$ cat src/rtl/fp_round_pipe.sv
// Two-stage IEEE-754 rounding/packing pipe with valid/ready on both sides.
// Consumes the unrounded bundle from the FP arithmetic units and emits the final encoding and fflags.
package fp_pkg;
  typedef enum logic [1:0] {FP32 = 2'd0, FP16 = 2'd1, BF16 = 2'd2} fp_format_e;
  typedef enum logic [2:0] {RNE = 3'd0, RTZ = 3'd1, RDN = 3'd2, RUP = 3'd3, RMM = 3'd4} roundmode_e;

  function automatic int unsigned exp_bits(fp_format_e f);
    case (f)
      FP16:    return 5;
      default: return 8;
    endcase
  endfunction

  function automatic int unsigned man_bits(fp_format_e f);
    case (f)
      FP16:    return 10;
      BF16:    return 7;
      default: return 23;
    endcase
  endfunction

  function automatic int unsigned fp_width(fp_format_e f);
    return 1 + exp_bits(f) + man_bits(f);
  endfunction

  localparam int unsigned FLEN = fp_width(FP32);

  typedef struct packed {
    logic [FLEN-1:0] u_result;
    logic [1:0]      rs;
    logic            round_en;
    logic            invalid;
    logic [1:0]      exp_cout;
  } uround_res_t;
endpackage

module fp_round_pipe
  import fp_pkg::*;
#(
  parameter fp_format_e FP_FORMAT = FP32,
  localparam int unsigned FP_WIDTH   = fp_width(FP_FORMAT),
  localparam int unsigned EXP_WIDTH  = exp_bits(FP_FORMAT),
  localparam int unsigned MANT_WIDTH = man_bits(FP_FORMAT)
) (
  input  logic                clk_i,
  input  logic                reset_i,
  input  logic                valid_i,
  output logic                ready_o,
  input  uround_res_t         urnd_i,
  input  roundmode_e          rnd_i,
  output logic                valid_o,
  input  logic                ready_i,
  output logic [FP_WIDTH-1:0] result_o,
  output logic [4:0]          fflags_o
);
  localparam int unsigned EMW    = EXP_WIDTH + MANT_WIDTH;
  localparam int unsigned STAGES = 2;

  logic [STAGES:1]     vld_pipe;
  uround_res_t         s1_urnd;
  roundmode_e          s1_rnd;
  logic [FP_WIDTH-1:0] s2_result;
  logic [4:0]          s2_flags;
  logic                adv1, fire_in, fire_out;

  assign adv1     = vld_pipe[1] & (~vld_pipe[2] | ready_i);
  assign ready_o  = ~vld_pipe[1] | adv1;
  assign fire_in  = valid_i & ready_o;
  assign fire_out = vld_pipe[2] & ready_i;

  // Rounding datapath, purely combinational from S1
  logic [FP_WIDTH-1:0]  u, of_word, rnd_word;
  logic [EMW-1:0]       em;
  logic [EMW:0]         sum;
  logic [EXP_WIDTH-1:0] exp_pre, exp_rnd;
  logic                 sign, g, s, inexact, inc, of, uf, nx, to_inf;
  logic [4:0]           flags;

  assign u       = s1_urnd.u_result[FP_WIDTH-1:0];
  assign sign    = u[FP_WIDTH-1];
  assign em      = u[EMW-1:0];
  assign exp_pre = u[EMW-1:MANT_WIDTH];
  assign g       = s1_urnd.rs[1];
  assign s       = s1_urnd.rs[0];
  assign inexact = g | s;

  always_comb begin
    inc    = 1'b0;
    to_inf = 1'b1;
    case (s1_rnd)
      RNE:     inc = g & (s | em[0]);
      RTZ:     inc = 1'b0;
      RDN:     inc = sign & inexact;
      RUP:     inc = ~sign & inexact;
      RMM:     inc = g;
      default: inc = 1'b0;
    endcase
    if (!s1_urnd.round_en) inc = 1'b0;
    // Directed modes saturate to max finite when rounding away from the infinity's sign
    case (s1_rnd)
      RTZ:     to_inf = 1'b0;
      RDN:     to_inf = sign;
      RUP:     to_inf = ~sign;
      default: to_inf = 1'b1;
    endcase
    sum     = {1'b0, em} + {{EMW{1'b0}}, inc};
    exp_rnd = sum[EMW-1:MANT_WIDTH];
    of      = s1_urnd.round_en & ((|s1_urnd.exp_cout) | sum[EMW] | (&exp_rnd));
    uf      = s1_urnd.round_en & ~(|exp_pre) & inexact;
    nx      = (s1_urnd.round_en & inexact) | of;
    of_word = to_inf ? {sign, {EXP_WIDTH{1'b1}}, {MANT_WIDTH{1'b0}}}
                     : {sign, {(EXP_WIDTH-1){1'b1}}, 1'b0, {MANT_WIDTH{1'b1}}};
    if (!s1_urnd.round_en) rnd_word = u;
    else if (of)           rnd_word = of_word;
    else                   rnd_word = {sign, sum[EMW-1:0]};
    flags = {s1_urnd.invalid, 1'b0, of, uf, nx};
  end

  always_ff @(posedge clk_i or negedge reset_i) begin
    if (!reset_i) begin
      vld_pipe  <= '0;
      s1_urnd   <= '0;
      s1_rnd    <= RNE;
      s2_result <= '0;
      s2_flags  <= '0;
    end else begin
      if (fire_in) begin
        vld_pipe[1] <= 1'b1;
        s1_urnd     <= urnd_i;
        s1_rnd      <= rnd_i;
      end else if (adv1) begin
        vld_pipe[1] <= 1'b0;
      end
      if (adv1) begin
        vld_pipe[2] <= 1'b1;
        s2_result   <= rnd_word;
        s2_flags    <= flags;
      end else if (fire_out) begin
        vld_pipe[2] <= 1'b0;
      end
    end
  end

  assign valid_o  = vld_pipe[2];
  assign result_o = s2_result;
  assign fflags_o = s2_flags;
endmodule

$ cat config.mk
export PLATFORM = ihp-sg13g2
export DESIGN_NAME = fp_round_pipe
export DESIGN_NICKNAME = d
export VERILOG_FILES = /design/src/rtl/fp_round_pipe.sv
export SDC_FILE = /design/constraint.sdc
export NUM_CORES = 1
export LEC_CHECK = 0
export ABC_AREA = 1
export ABC_CLOCK_PERIOD_IN_PS = 8330
export BUFFER_PORTS_ARGS = -buffer_cell sg13g2_buf_2
export CELL_PAD_IN_SITES_DETAIL_PLACEMENT = 0
export CELL_PAD_IN_SITES_GLOBAL_PLACEMENT = 2
export CORE_MARGIN = 25
export CORE_UTILIZATION = 40
export DETAILED_ROUTE_END_ITERATION = 6
export GPL_TIMING_DRIVEN = 1
export HOLD_SLACK_MARGIN = 0.05
export MAX_ROUTING_LAYER = Metal4
export PLACE_DENSITY = 0.86
export SYNTH_ARGS = -nofsm -noshare
export SYNTH_HDL_FRONTEND = slang
export SYNTH_SLANG_ARGS = --single-unit
export TNS_END_PERCENT = 30
$ cat constraint.sdc
create_clock -name clk_i -period 8.33 [get_ports clk_i]
set_input_delay 1.666 -clock clk_i [delete_from_list [all_inputs] [get_ports clk_i]]
set_output_delay 1.666 -clock clk_i [all_outputs]
set_load 0.05 [all_outputs]
Word-level counts from Yosys, hierarchy flattened
Cells that the tools add are included.
- flip-flop bits (word level): 79
- bits of input ports: 45
- word-level logic and storage cells: 52
- add/subtract/negate cells: 1
- equality and inequality tests: 4
- mux-type cells: 10
- bitwise gates (word level): 21
- reduce and logical (&&, ||, !) cells: 6
- operators with widths (cell ; number):
    $mux 31 ; 2
    $add 31x1->32 ; 1
    $mux 24 ; 1
    $and 1x1->1 ; 10
    $reduce_and 8->1 ; 1
    $reduce_or 8->1 ; 1
    $or 1x1->1 ; 7
    $eq 3x2->1 const B ; 2
    $mux 1 ; 5
    $not 1->1 ; 4
    $pmux 1 s4 ; 1
    $reduce_bool 2->1 ; 2
    $eq 3x1->1 const B ; 1
    $eq 3x3->1 const B ; 1
    $logic_not 3->1 ; 1
    $pmux 1 s3 ; 1
    $reduce_or 2->1 ; 1

Depth between registers and ports, before layout
Gate-level depths: netlist of run 1.
- word-level depth: 10
- gate-level depth with buffers: 25
- depth with buffers taken out: 24

Worst setup path before layout of run 1
Ideal clock, no wire load.
- kind: input-to-output
- start: input port ready_i
- end: output port ready_o
- arrival: 2.085 ns
- data required time: 6.664 ns
- setup slack: 4.579 ns
- stages on the path: 2
- path through: inv_1 > nand3_1
- word-level cells in the longest chain between the ends: 3
- RTL lines (what ; line ; RTL):
    start, declared ; 52 ; input logic ready_i,
    $or 1x1->1 ; 66 ; assign adv1 = vld_pipe[1] & (~vld_pipe[2] | ready_i);
    $and 1x1->1 ; 66 ;
    $or 1x1->1 ; 67 ; assign ready_o = ~vld_pipe[1] | adv1;
    end, declared ; 48 ; output logic ready_o,
Every way passes these cells.

Worst setup path after layout of run 1
- start: register s1_urnd[3] in the netlist's numbering
- end: register s2_result[15], in the netlist result_o[15]
- word-level cells in the longest chain between the ends: 7
- elaborated cells on any way between the ends: 8
- those cells by class: 1 x add/sub; 3 x mux; 3 x bitwise; 1 x reduce/logical
- RTL lines (what ; line ; RTL):
    start, declared ; 60 ; uround_res_t s1_urnd;
    start signal, assigned ; 129 ; s1_urnd <= urnd_i;
    $mux 1 ; 98 ; if (!s1_urnd.round_en) inc = 1'b0;
    $add 31x1->32 ; 106 ; sum = {1'b0, em} + {{EMW{1'b0}}, inc};
    $reduce_and 8->1 or $or 1x1->1 (tied branches) ; 108 ; of = s1_urnd.round_en & ((|s1_urnd.exp_cout) | sum[EMW] | (&exp_rnd));
    $or 1x1->1 ; 108 ;
    $and 1x1->1 ; 108 ;
    $mux 31 ; 114 ; else if (of) rnd_word = of_word;
    $mux 31 (*) ; 113 ; if (!s1_urnd.round_en) rnd_word = u;
    end signal, assigned ; 136 ; s2_result <= rnd_word;
    end, declared ; 62 ; logic [FP_WIDTH-1:0] s2_result;
Mark *: on every way between the ends. The rest lies on a longest branch, timed or not.
A chain may end at the register's enable or synchronous reset.

==> flow_metrics.py, run 1 <==
metrics = {
    "setup_path": {
        "cp.required_ns": 8.55,
        "critPathLaunchType": "flip-flop",
        "critical_path.endpoint_type": "flip-flop",
        "crit_arrival_ns": 3.96,
        "crit_fanout": 8,
        "worst-setup-path-type": "flip-flop to flip-flop",
    },
    "clock_tree": {
        "clk_path_buf_depth": 2,
        "numCtsBuffers": 17,
        "hold_buffers": 0,
        "clkSinkCount": 79,
        "cts_resized": 0,
        "clkTransAtPathRegs_ns": 0.03,
        "post_cts.repair.setup_buffers": 0,
        "cts-htree-levels": 4,
        "clock_latency_ns": 0.34,
        "root_buffer": "buf_4",
        "cts_tree": "done",
    },
    "timing": {
        "rsz0062_at_grt": "false",
        "tns_ns": 0,
        "slew_headroom_pct": 87.1,
        "whs_ns": 0.289,
        "max_freq_mhz": 267,
        "worst_slew_pin_slew_ns": 0.324,
        "finalHoldViolations": 0,
        "period_minus_slack_ns": 3.74,
        "fin_skew_ns": 0.00827,
        "fin_ws_ns": 4.59,
        "finalMaxSlewViolations": 0,
        "period_share_pct": 44.9,
        "finalSetupViolations": 0,
        "drv_fanout": 1,
    },
    "power_and_ir_drop": {
        "power_mw": 1.20,
        "p_seq_share_pct": 53.6,
        "clockPowerShare_pct": 20.3,
        "p_sw_uw": 318,
        "swShare_pct": 26.5,
        "peakVddDrop_mv": 1.30,
        "leakage_nw": 626,
        "internal_power_uw": 881,
        "power_frac_comb_pct": 26.1,
        "power_density_nw_per_um2": 141,
    },
    "logic_synthesis": {
        "syn-instance-count": 429,
        "synth_seq_cells": 79,
        "synth_fp_nets": 474,
        "synth_ff_type": "dfrbpq_1",
        "ys_types": 29,
        "yosys-top-cells-area": "dfrbpq_1, nor2b_2, a21oi_1, nor2_1, mux2_1",
        "synth_area_per_cell_um2": 17.1,
        "yosysMostFrequentCell": "dfrbpq_1",
        "ys_warn_count": 1,
        "synth_top_area_cell": "dfrbpq_1",
        "syn_area_um2": 7340,
        "synth_common_cells": "dfrbpq_1, nor2_1, a21oi_1",
        "synth.top_cell.area_share_pct": 52.7,
        "synth_seq_area_share_pct": 52.7,
    },
    "layout": {
        "nets": 591,
        "n_antenna_cell": 0,
        "final_layout_size_suffix_gt1_share_pct": 31.4,
        "final_area_um2": 8530,
        "area_growth_pct": 16.2,
    },
    "die": {
        "die_area_um2": 34400,
        "initial_utilization_pct": 41.1,
        "die_w_um": 185,
        "core_area_um2": 17800,
        "fp.dieH_um": 185,
        "taps": 0,
        "io-pin-count": 84,
        "rows": 35,
    },
    "global_route": {
        "grt_pass1_vias": 3266,
        "antenna_found_initial": 0,
        "grt_max_degree": 17,
        "overflow": 0,
        "grt_util_all_layers_pct": 7.73,
        "grt_pass1_wl_um": 21300,
    },
    "route": {
        "vias_per_cell": 5.49,
        "wire_per_inst_um": 25.2,
        "drc_errors": 0,
        "routed_wirelength_um": 13700,
        "drtIter0Drc": 106,
        "num_vias": 2991,
        "first_pass_iters": 4,
        "antenna_left": 0,
    },
    "placement": {
        "placement.io_buffers": 82,
        "dp_slack_ns": 4.55,
        "place_area_um2": 8130,
        "dp_hpwl_um": 11000,
        "place.gp.congestion": 0.636,
    },
    "job": {
        "max_cap_violations": 0,
    },
    "outcome": {
        "violations": "max-fanout violations",
        "status": "finished, violations left",
    },
    "hold_path": {
        "worstHoldPathType": "flip-flop to flip-flop",
    },
}
worst max-delay path, stage by stage (launching register included):
cell and delay, ns:
dfrbpq_1 0.24, nand2_1 0.08, nand2_1 0.08, nand3_1 0.11, nand2_2 0.07, nand4_1 0.19, nor3_2 0.19, nand4_1 0.29
nor3_2 0.20, nand4_1 0.27, nor3_2 0.21, nand3_1 0.21, nor3_2 0.12, nand3_1 0.17, inv_2 0.08, nand2b_2 0.06
xnor2_1 0.12, nand2_1 0.10, nand2_2 0.05, nand3_1 0.13, nand2_2 0.09, buf_1 0.18, buf_1 0.26, nor2b_2 0.07
nor2b_2 0.05
area by class of cell:
class,instances,area [µm²]
clock buffer,17,392
clock inverter,1,5.44
inverter,39,220
tie,1,7.26
sequential,79,3870
timing repair buffer,114,976
fill,1092,9320
multi-input combinational,294,3060
flip-flops by register name, indices dropped and copies added (netlist names):
name      count
s             1
result_o     32
g             1
flags         1
s1_urnd       3
vld_pipe      2
fflags_o      4
s1_rnd        3
u            32
routing by layer:
layer / track usage, % / up-vias / routed length (µm)
Metal1: - / 1663 / -
Metal5: - / - / 0
Metal3: 9.28 / 10 / 6450
Metal2: 13.5 / 1318 / 7200
Metal4: 0 / 0 / 78
metrics by stage:
stage          cells  util (%)
2_1_floorplan    429         -
3_3_place_gp     527      45.6
3_5_place_dp     527      45.6
4_1_cts          545      47.8
5_1_grt          545      47.8
6_report         545      47.8
power by group through the flow:
stage	Sequential [mW]	Clock (mW)	Combinational, mW
CTS	0.644	0.250	0.320
detailed placement	0.648	0	0.319
floorplan	0.732	0	0.145
finish	0.643	0.244	0.313
global placement	0.646	0	0.317
global route	0.650	0.266	0.339
cells by family after synthesis:
family | after synthesis | share of synthesized area (%)
flops | 79 | 52.7
xor+xnor | 20 | 3.96
mux | 17 | 4.23
simple gates | 210 | 27.6
other cells | 1 | 0.0989
compound gates | 47 | 5.91
buf+inv | 55 | 5.49
placed cells by master (no fill, tap or decap), types with 4 or more instances in the layout:
cell type,synthesis,routed
dfrbpq_1,79,79
buf_2,1,82
nand2b_1,26,26
xnor2_1,13,13
nand2_2,24,24
nand3_1,10,10
nand4_1,8,8
nor3_2,5,5
a21oi_1,40,40
xor2_1,7,7
o21ai_1,4,4
nand2_1,28,28
nor2_1,41,41
mux2_1,16,16
buf_8,4,16
nor3_1,6,6
inv_1,37,38
buf_1,11,32
nor2b_1,19,19
nor2b_2,39,39
final timing paths:
path	start	depth (start not counted)	endpoint	slack (ns)
worst max register to register	s1_urnd[3]	24	result_o[15]	4.59
min in group asynchronous	reset_i	1	u[4]	1.54
worst min-delay path	result_o[24]	2	result_o[24]	0.29
worst max-delay path	s1_urnd[3]	24	result_o[15]	4.59
worst min register to register	result_o[24]	2	result_o[24]	0.29
max in group asynchronous	reset_i	4	u[29]	6.10
No activity file was read; power rests on OpenSTA's default activity.
==> run 2, diff against run 1 <==
ABC_AREA = 0   (was 1)
ABC_CLOCK_PERIOD_IN_PS = 3800   (was 8330)
CORE_UTILIZATION = 38   (was 40)
PLACE_DENSITY = 0.8   (was 0.86)
clock period = 3.8 ns   (was 8.33 ns; I/O delays follow)
==> flow_metrics.py, run 2 <==
metrics = {
    "die": {
        "core_area_um2": 18700,
        "die_w_um": 188,
        "initial_utilization_pct": 38.6,
        "die_area_um2": 35200,
        "io-pin-count": 84,
        "taps": 0,
        "fp.dieH_um": 188,
        "rows": 36,
    },
    "logic_synthesis": {
        "synth_area_per_cell_um2": 19.0,
        "yosys-top-cells-area": "dfrbpq_1, mux2_1, nand2_1, o21ai_1, xor2_1",
        "yosysMostFrequentCell": "dfrbpq_1",
        "synth.top_cell.area_share_pct": 53.7,
        "synth_fp_nets": 424,
        "synth_seq_area_share_pct": 53.7,
        "ys_warn_count": 1,
        "synth_ff_type": "dfrbpq_1",
        "ys_types": 33,
        "synth_top_area_cell": "dfrbpq_1",
        "syn-instance-count": 379,
        "syn_area_um2": 7210,
        "synth_common_cells": "dfrbpq_1, mux2_1, nand2_1",
        "synth_seq_cells": 79,
    },
    "layout": {
        "final_layout_size_suffix_gt1_share_pct": 21.1,
        "nets": 535,
        "area_growth_pct": 16.0,
        "final_cell_mix": "buf_2, dfrbpq_1, mux2_1, nand2_1, buf_1",
        "n_antenna_cell": 0,
        "final_common_cell": "buf_2",
        "fin_util_pct": 44.8,
    },
    "setup_path": {
        "critPathLaunchType": "flip-flop",
        "crit_arrival_ns": 2.16,
        "critical_path.endpoint_type": "flip-flop",
        "cp.required_ns": 4.01,
        "worst-setup-path-type": "flip-flop to flip-flop",
        "crit_fanout": 8,
    },
    "power_and_ir_drop": {
        "power_density_nw_per_um2": 294,
        "leakage_nw": 691,
        "peakVddDrop_mv": 2.21,
    },
    "timing": {
        "max_freq_mhz": 511,
        "tns_ns": 0,
        "drv_fanout": 1,
        "period_share_pct": 51.5,
        "period_minus_slack_ns": 1.96,
        "fin_skew_ns": 0.00691,
        "finalSetupViolations": 0,
        "finalMaxSlewViolations": 0,
        "slew_headroom_pct": 81.6,
        "finalHoldViolations": 0,
        "rsz0062_at_grt": "false",
        "worst_slew_pin_slew_ns": 0.461,
    },
    "global_route": {
        "grt_pass1_vias": 3336,
        "grt_max_degree": 17,
        "grt_util_all_layers_pct": 8.11,
        "grt_pass1_wl_um": 23300,
        "antenna_found_initial": 0,
        "overflow": 0,
    },
    "clock_tree": {
        "numCtsBuffers": 17,
        "clock_latency_ns": 0.34,
        "root_buffer": "buf_4",
        "post_cts.repair.setup_buffers": 0,
        "hold_buffers": 0,
        "clkTransAtPathRegs_ns": 0.03,
        "cts_tree": "done",
        "clk_path_buf_depth": 2,
        "clkSinkCount": 79,
        "cts_resized": 0,
        "cts-htree-levels": 4,
    },
    "route": {
        "drtIter0Drc": 153,
        "num_vias": 3067,
        "drc_errors": 0,
        "wire_per_inst_um": 30.8,
        "routed_wirelength_um": 15100,
        "first_pass_iters": 4,
        "antenna_left": 0,
        "vias_per_cell": 6.27,
    },
    "outcome": {
        "violations": "max-fanout violations",
        "status": "finished, violations left",
    },
    "job": {
        "max_cap_violations": 0,
    },
    "hold_path": {
        "worstHoldPathType": "flip-flop to flip-flop",
    },
    "placement": {
        "place.gp.congestion": 0.618,
        "placement.io_buffers": 82,
        "dp_hpwl_um": 12200,
    },
}
run 2: cell types whose count changed after synthesis, moves of 19 or more:
cell / before / now
a21oi_1: 40 / 21
inv_1: 37 / 13
mux2_1: 16 / 47
nand2_2: 24 / 0
nor2_1: 41 / 10
nor2b_2: 39 / 0
o21ai_1: 4 / 25
run 2: power by group:
group          total, mW  internal [mW]  switching [mW]
clock              0.535          0.318           0.216
combinational      0.510          0.186           0.324
sequential          1.41           1.32          0.0917
run 2: worst max-delay path, cell delays in order (launching register included):
cell and delay [ns]:
dfrbpq_1 0.25, and3_1 0.16, nand4_1 0.41, a21oi_2 0.27, a21o_1 0.17, buf_1 0.18, buf_1 0.20, a21oi_1 0.07
o21ai_1 0.10
run 2: cell type report:
| cell class | count | area, µm² |
|---|---|---|
| Clock buffer | 17 | 392 |
| Sequential cell | 79 | 3870 |
| Inverter | 13 | 70.8 |
| Multi-Input combinational cell | 265 | 3050 |
| Timing Repair Buffer | 113 | 969 |
| Tie cell | 1 | 7.26 |
| Fill cell | 1121 | 10300 |
| Clock inverter | 1 | 5.44 |
run 2: per-layer routing:
layer | track usage (%) | routed length, µm | vias up
Metal5 | - | 0 | -
Metal4 | 0 | 233 | 0
Metal3 | 9.66 | 6770 | 34
Metal2 | 14.2 | 8050 | 1404
Metal1 | - | - | 1629
run 2: cell families after synthesis:
family	share of synthesized area, %
flops	53.7
compound gates	10.2
simple gates	16.7
xor+xnor	3.62
mux	11.8
other cells	0.101
buf+inv	3.90
run 2: through the flow:
stage	cells	setup WS (ns)	total power, mW	hold slack [ns]	area (µm²)
finish	489	1.84	2.46	0.283	8360
global route	489	1.60	2.56	0.303	8360
CTS	489	1.82	2.48	0.287	8360
detailed placement	471	1.77	1.94	0.277	7970
global placement	471	1.81	1.94	0.273	7970
floorplan	379	1.88	1.77	0.273	7210
run 2: final timing paths:
path,slack [ns],startpoint,endpoint,cells past startpoint
hold / removal,0.28,result_o[11],result_o[11],2
setup reg to reg,1.84,u[0],result_o[2],8
max in group asynchronous,2.42,reset_i,fflags_o[2],4
min in group asynchronous,0.67,reset_i,u[17],1
setup / recovery,1.84,u[0],result_o[2],8
hold reg to reg,0.28,result_o[11],result_o[11],2
